## config.mk

```make
export PLATFORM = asap7
export DESIGN_NAME = regwatch_slot
export DESIGN_NICKNAME = d
export VERILOG_FILES = /design/src/rtl/regwatch_pkg.sv /design/src/rtl/regwatch_slot.sv
export SDC_FILE = /design/constraint.sdc
export NUM_CORES = 1
export LEC_CHECK = 0
export BUFFER_PORTS_ARGS = -buffer_cell BUFx4_ASAP7_75t_R
export CAP_MARGIN = 25
export CORE_UTILIZATION = 51
export CORNER = BC
export DETAILED_ROUTE_END_ITERATION = 8
export GPL_ROUTABILITY_DRIVEN = 0
export HOLD_SLACK_MARGIN = 5.0
export PLACE_DENSITY = 0.78
export SLEW_MARGIN = 20
export SYNTH_ARGS = -nofsm -noshare
export SYNTH_HDL_FRONTEND = slang
export SYNTH_SLANG_ARGS = --single-unit
```

## constraint.sdc

```tcl
# times in ps, capacitances in fF
create_clock -name clk -period 269 [get_ports clk]
set_input_delay 13.45 -clock clk [delete_from_list [all_inputs] [get_ports clk]]
set_output_delay 13.45 -clock clk [all_outputs]
set_load 0.5 [all_outputs]
```

## src/rtl/regwatch_pkg.sv

```systemverilog
// Shared types for the register-watch checker.
//   state_e       : run-control FSM states
//   check_entry_t : one expectation slot (enable, register, value, deadline)
//   cnt_next()    : saturating run-cycle counter step
package regwatch_pkg;

  localparam int unsigned RW_XLEN  = 32;
  localparam int unsigned RW_CNT_W = 16;
  localparam int unsigned REG_W    = 5;

  // Register x0 is hardwired to zero; writes to it never reach a shadow.
  localparam logic [REG_W-1:0] REG_X0 = '0;

  // Result encoding: pass flag level as presented on the pass output.
  localparam logic RES_PASS = 1'b1;
  localparam logic RES_FAIL = 1'b0;

  typedef enum logic [1:0] {
    IDLE = 2'd0,
    RUN  = 2'd1,
    DONE = 2'd2
  } state_e;

  // Entry widths follow the package widths; the top's XLEN/CNT_W default to them.
  typedef struct packed {
    logic                en;
    logic [REG_W-1:0]    rnum;
    logic [RW_XLEN-1:0]  expected;
    logic [RW_CNT_W-1:0] deadline;
  } check_entry_t;

  // Run-cycle counter: +1 per cycle, sticks at all-ones.
  function automatic logic [RW_CNT_W-1:0] cnt_next(input logic [RW_CNT_W-1:0] cnt);
    return (&cnt) ? cnt : cnt + RW_CNT_W'(1);
  endfunction

endpackage

```

## src/rtl/regwatch_slot.sv

```systemverilog
// One check slot: stored entry, shadow of the watched register, and the
// resolved/failed/compared-value state of the current run.
//   cfg_we/cfg_entry : entry write (already qualified by the top)
//   clear            : start of a run, resets shadow and verdict
//   run              : top is in RUN
//   wb_*             : snooped register-file write port
//   counter          : current run cycle
//   *_c outputs      : next-state values, so the top sees this cycle's verdict
module regwatch_slot
  import regwatch_pkg::*;
(
  input  logic                clk,
  input  logic                reset_n,
  input  logic                cfg_we,
  input  check_entry_t        cfg_entry,
  input  logic                clear,
  input  logic                run,
  input  logic                wb_en,
  input  logic [REG_W-1:0]    wb_addr,
  input  logic [RW_XLEN-1:0]  wb_data,
  input  logic [RW_CNT_W-1:0] counter,
  output logic                resolved_c,
  output logic                failed_c,
  output logic [RW_XLEN-1:0]  actual_c
);

  check_entry_t       entry_q,    entry_d;
  logic [RW_XLEN-1:0] shadow_q,   shadow_d;
  logic               resolved_q, resolved_d;
  logic               failed_q,   failed_d;
  logic [RW_XLEN-1:0] actual_q,   actual_d;

  logic               hit;
  logic               judge;
  logic [RW_XLEN-1:0] cmp_val;

  // Shadow tracking and deadline judgement; a write in the deadline cycle bypasses the shadow.
  always_comb begin
    entry_d    = entry_q;
    shadow_d   = shadow_q;
    resolved_d = resolved_q;
    failed_d   = failed_q;
    actual_d   = actual_q;
    hit        = wb_en && (wb_addr == entry_q.rnum) && (wb_addr != REG_X0);
    cmp_val    = hit ? wb_data : shadow_q;
    judge      = run && entry_q.en && !resolved_q && (counter == entry_q.deadline);

    if (cfg_we) begin
      entry_d = cfg_entry;
    end

    if (clear) begin
      shadow_d   = '0;
      resolved_d = !entry_d.en;  // disabled slots are resolved and passing from the start
      failed_d   = 1'b0;
      actual_d   = '0;
    end else if (run) begin
      if (hit) begin
        shadow_d = wb_data;
      end
      if (judge) begin
        resolved_d = 1'b1;
        failed_d   = (cmp_val != entry_q.expected);
        actual_d   = cmp_val;
      end
    end
  end

  always_ff @(posedge clk or negedge reset_n) begin
    if (!reset_n) begin
      entry_q    <= '0;
      shadow_q   <= '0;
      resolved_q <= 1'b0;
      failed_q   <= 1'b0;
      actual_q   <= '0;
    end else begin
      entry_q    <= entry_d;
      shadow_q   <= shadow_d;
      resolved_q <= resolved_d;
      failed_q   <= failed_d;
      actual_q   <= actual_d;
    end
  end

  assign resolved_c = resolved_d;
  assign failed_c   = failed_d;
  assign actual_c   = actual_d;

endmodule

```

Yosys cells after proc, flatten, opt, wreduce, memory -nomap -nowiden
Cells that the tools add are included.

word-level totals
  flip-flop bits (word level) = 120
  bits of input ports = 113
  output and inout bits = 34
  word-level logic and storage cells = 33

cells by class
  equal/unequal tests = 3
  muxes and demuxes = 13
  reduce and logical (&&, ||, !) cells = 9

operators with widths
  operator                count
  2-to-1 mux 32 bit       6
  2-to-1 mux 54 bit       1
  inequality test 32 bit  1
  == test 16 bit          1
  2-to-1 mux 1 bit        6
  == test 5 bit           1
  logical AND 1 bit       5
  nonzero test 5 bit      1
  zero test 1 bit         2
  nonzero test 2 bit      1

Longest topological paths before layout
  depth in word-level cells = 8
  mapped depth = 10
  mapped depth without buffers = 8

Least setup slack after synthesis
OpenSTA, ideal clock, no wires.

  path type = reg2out
  start = reg entry_q[50] (netlist name)
  end = out failed_c
  arrival = 272.8 ps
  data required time = 255.6 ps
  slack = -17.2 ps
  stages on the path, launching flop included = 10
  path buffers = 1
  path through = DFFASRHQNx1 XNOR2x1 OR5x2 BUFx6f OR3x2 AND3x1 OR4x1 OR5x1 OR4x1 OA21x2

between the ends
  word-level cells in the longest chain between the ends = 8

ends and longest elaborated chain
  item                             line                 RTL
  from (decl)                      regwatch_slot.sv:27  check_entry_t entry_q, entry_d;
  from (signal assigned)           regwatch_slot.sv:77  entry_q <= entry_d;
  == test 5 bit                    regwatch_slot.sv:44  hit = wb_en && (wb_addr == entry_q.rnum) && (wb_addr != REG_X0);
  logical AND 1 bit (2 in series)  regwatch_slot.sv:44
  2-to-1 mux 32 bit                n/a
  inequality test 32 bit           regwatch_slot.sv:63  failed_d = (cmp_val != entry_q.expected);
  2-to-1 mux 1 bit                 regwatch_slot.sv:61  if (judge) begin
  2-to-1 mux 1 bit                 regwatch_slot.sv:57  end else if (run) begin
  2-to-1 mux 1 bit                 regwatch_slot.sv:52  if (clear) begin
  to (decl)                        regwatch_slot.sv:23  output logic failed_c,

No other way between the ends.

Worst setup path after layout
  start = reg entry_q[48] (netlist name)
  end = out failed_c

The elaborated chain is that of the path after synthesis.

==> PnR_summary.wiki <==
{| class="wikitable"
! Metric !! Value
|-
| Result of the run || complete, but fails checks
|-
| Failing checks || negative setup slack
|-
| H-Tree Depth || 4
|-
| M4 track demand over resource in global routing || 4.659%
|-
| Max_cap viols || 0
|-
| RSZ-0062 raised after global routing || true
|-
| Hold_ws || 6.244 ps
|-
| Share of synthesized cell area in full adder, half adder and majority cells || 0%
|-
| Maximum ir drop on the vdd rail || 5.215 mV
|-
| Post-route minimum period || 378.5 ps
|-
| Number of warning messages in the yosys log || 1
|-
| Post-synthesis compound-gate area fraction || 22.48%
|-
| Max_slew headroom || 68.49%
|-
| Top Usage Layer GRT || M2
|-
| Yosys top cell by area || DFFASRHQNx1_ASAP7_75t_R
|-
| Std-Cell Core Area || 185.2 um2
|-
| CP Launch Type || flop
|-
| Global-route wire length before repair || 4796 um
|-
| Cell count after synthesis || 650
|-
| Combinational family with the most area after synthesis || compound AO/OA/AOI/OAI gates
|-
| Power density normalized to cell area || 11,760 nW/um2
|-
| Clock root buffer || BUFx4_ASAP7_75t_R
|-
| M2 usage || 33.89%
|-
| Min-Delay Path Class || input pin to flop
|-
| Largest net degree at the start of global routing || 75
|-
| Router iterations before antenna repair || 4
|-
| Gr ovfl total || 0
|-
| Clk sink count || 120
|-
| Average footprint of a synthesized cell || 0.1489 um2
|-
| Final setup violating endpoints || 42
|-
| Synth top area cells || DFFASRHQNx1_ASAP7_75t_R, AO21x1_ASAP7_75t_R, OA211x2_ASAP7_75t_R
|-
| Distinct cell type count after synthesis || 35
|-
| Critical Path RT || 256 ps
|-
| Layout Nets || 1,369
|-
| M3 demand-to-capacity share in global routing || 32.90%
|-
| Ratio of cells with drive above 1 in the final layout || 53.31%
|-
| Share of the synthesized netlist area taken by xor and xnor gates || 5.921%
|-
| Worst slack at placement || -38.47 ps
|-
| Vertical die dimension || 15.77 um
|-
| Fraction of synthesized cell area taken by the top area cell type || 47.01%
|-
| Clock slew seen by the registers of the worst setup and hold paths || 11 ps
|-
| Clock tree from TritonCTS || built
|-
| Fin Clk Skew || 5.603 ps
|-
| Final-report max-slew violation count || 0
|-
| Post-detailed-route via-to-cell ratio || 7.135
|-
| Synthesized flop and latch total || 120
|-
| Vias in the first global route || 8,960
|-
| Die X || 15.77 um
|-
| Cell area after technology mapping || 96.77 um2
|-
| Wirelength, routed || 3322 um
|-
| Critical path start-end classification || flop to primary output
|-
| Std cell rows || 50
|-
| Final-layout setup total negative slack || -2226 ps
|-
| Buffers on Ports || 146
|-
| Number of DRC violations after detailed-routing iteration 0 || 245
|-
| Period Utilization, post-route || 140.7%
|-
| Overall track demand over capacity in global routing || 15.45%
|-
| Area Overhead vs Synth || 59.34%
|-
| # diodes || 0
|-
| Multi-input logic area || 45.99 um2
|-
| Slew @ Worst Pin || 100.8 ps
|-
| Worst-case setup margin in the final layout || -109.5 ps
|-
| Worst Path Arrival || 365 ps
|-
| Drt wl/cell || 2.428 um
|-
| Boundary pin count || 147
|-
| Starting density of the core || 52.26%
|-
| DRC || 0
|-
| Final Hold Violating Endpoints || 0
|-
| Peak Freq || 2.642 GHz
|-
| # fillers || 620
|-
| R2r setup slk || -31 ps
|-
| Sequential cell area || 45.49 um2
|-
| Latest clock arrival within the worst-skew pair || 64 ps
|-
| Clock buffers created by TritonCTS || 17
|-
| Die area || 248.8 um2
|-
| CP endpoint kind || primary output
|-
| Leakage power || 93.42 nW
|-
| Number of buffers between clock root and the deepest sink || 2
|-
| HPWL after detailed placement || 1791 um
|-
| Remaining antenna violation count after routing || 0
|-
| Via count || 9,760
|-
| Largest fanout on the critical path || 5
|-
| Register area share after synthesis || 47.01%
|-
| Area fraction in and, or, nand and nor cells after synthesis || 18.31%
|}
layer usage:
metal	vias up	routed length, um
M4	132	530
M7	-	0
M1	3330	-
M2	5117	947
M6	0	0
M5	0	127
M3	1181	1717
power breakdown:
part | switching [W] | total, W | internal, W | leakage [nW]
Sequential | 0.0000349 | 0.000532 | 0.000498 | 13.0
Clock | 0.000311 | 0.000781 | 0.000470 | 4.70
Combinational | 0.000213 | 0.000499 | 0.000286 | 75.7
Total | 0.000559 | 0.00181 | 0.00125 | 93.4
cell usage after synthesis, drive strengths merged:
master / count
AOI211: 13
AND3: 23
OAI21: 15
NOR2: 41
AOI21: 13
OR5: 10
OA211: 56
OAI22: 3
BUF: 42
AND4: 2
AND2: 21
XNOR2: 25
NOR3: 1
INV: 61
OR4: 9
NAND2: 59
AO22: 6
DFFASRHQN: 120
AO221: 3
TIEHI: 1
XOR2: 10
AO222: 1
OR3: 26
AO32: 2
OA21: 6
AO21: 80
AND5: 1
flip-flops by register name (all words and copies together), names as in the netlist:
signal      flops
actual_q       32
resolved_q      1
entry_q        54
shadow_q       32
failed_q        1
worst max-delay path, cell delays in order (launching register included):
cell and delay [ps]:
DFFASRHQNx1_ASAP7_75t_R 52, XNOR2x1_ASAP7_75t_R 21, OR5x2_ASAP7_75t_R 51, BUFx6f_ASAP7_75t_R 20
OR3x1_ASAP7_75t_R 23, AND3x1_ASAP7_75t_R 14, OR4x1_ASAP7_75t_R 27, OR5x1_ASAP7_75t_R 32
OR4x1_ASAP7_75t_R 27, OA21x2_ASAP7_75t_R 20, BUFx6f_ASAP7_75t_R 13
worst paths after layout:
check	start	to	cells after the start
worst max-delay path	entry_q[48]$_DFFE_PN0P_	failed_c	10
worst min-delay path	cfg_entry[40]	entry_q[40]$_DFFE_PN0P_	5
worst max register to register	entry_q[48]$_DFFE_PN0P_	actual_q[3]$_DFF_PN0_	13
worst min register to register	actual_q[9]$_DFF_PN0_	actual_q[9]$_DFF_PN0_	1
max in group asynchronous	reset_n	shadow_q[9]$_DFFE_PN0P_	7
min in group asynchronous	reset_n	shadow_q[2]$_DFFE_PN0P_	5
area by class of cell:
cell class	count	share of cell area [%]
clock buffer	23	2.846
clock inverter	8	0.4823
inverter	61	1.749
multi-input combinational	426	29.82
sequential	120	29.50
tap	100	1.891
tie	120	3.404
timing repair buffer	510	30.30
cell families after synthesis:
logic type	Yosys count
DFF	120
xor gates and xnor gates	35
and+or+nand+nor	193
buffers and inverters	103
other	1
AOI/OAI and AO/OA	198
per-stage QoR:
step	cells	total power, W	util (%)	area, um2
floorplan	769	0.0007621	-	102.1
global placement	1055	0.0008981	67.11	124.3
detailed placement	1055	0.0009025	67.11	124.3
CTS	1342	0.001761	81.32	150.6
global route	1368	0.001846	83.27	154.2
finish	1368	0.001813	83.27	154.2
layout by cell type, fill, tap and decap left out, types with 16 or more instances in the layout:
cell type / instances
BUFx10_ASAP7_75t_R: 16
BUFx3_ASAP7_75t_R: 92
XNOR2x2_ASAP7_75t_R: 17
NOR2x1_ASAP7_75t_R: 41
OR3x1_ASAP7_75t_R: 22
BUFx2_ASAP7_75t_R: 241
NAND2x1_ASAP7_75t_R: 50
BUFx4_ASAP7_75t_R: 114
AND3x1_ASAP7_75t_R: 23
OA211x2_ASAP7_75t_R: 56
AND2x2_ASAP7_75t_R: 20
TIEHIx1_ASAP7_75t_R: 120
AO21x1_ASAP7_75t_R: 73
DFFASRHQNx1_ASAP7_75t_R: 120
BUFx6f_ASAP7_75t_R: 50
INVx1_ASAP7_75t_R: 60
timing repair:
| action | 4_1_cts | 5_1_grt |
|---|---|---|
| setup endpoints to repair | 35 | 46 |
| endpoints found under the hold margin | 159 | 13 |
| resized for setup | 87 | 27 |
| cloned | 7 | 1 |
| setup buffers | 27 | 17 |
| pin swaps | 65 | 38 |
| hold buffers | 224 | 12 |
(Power assumes the default switching activity.)
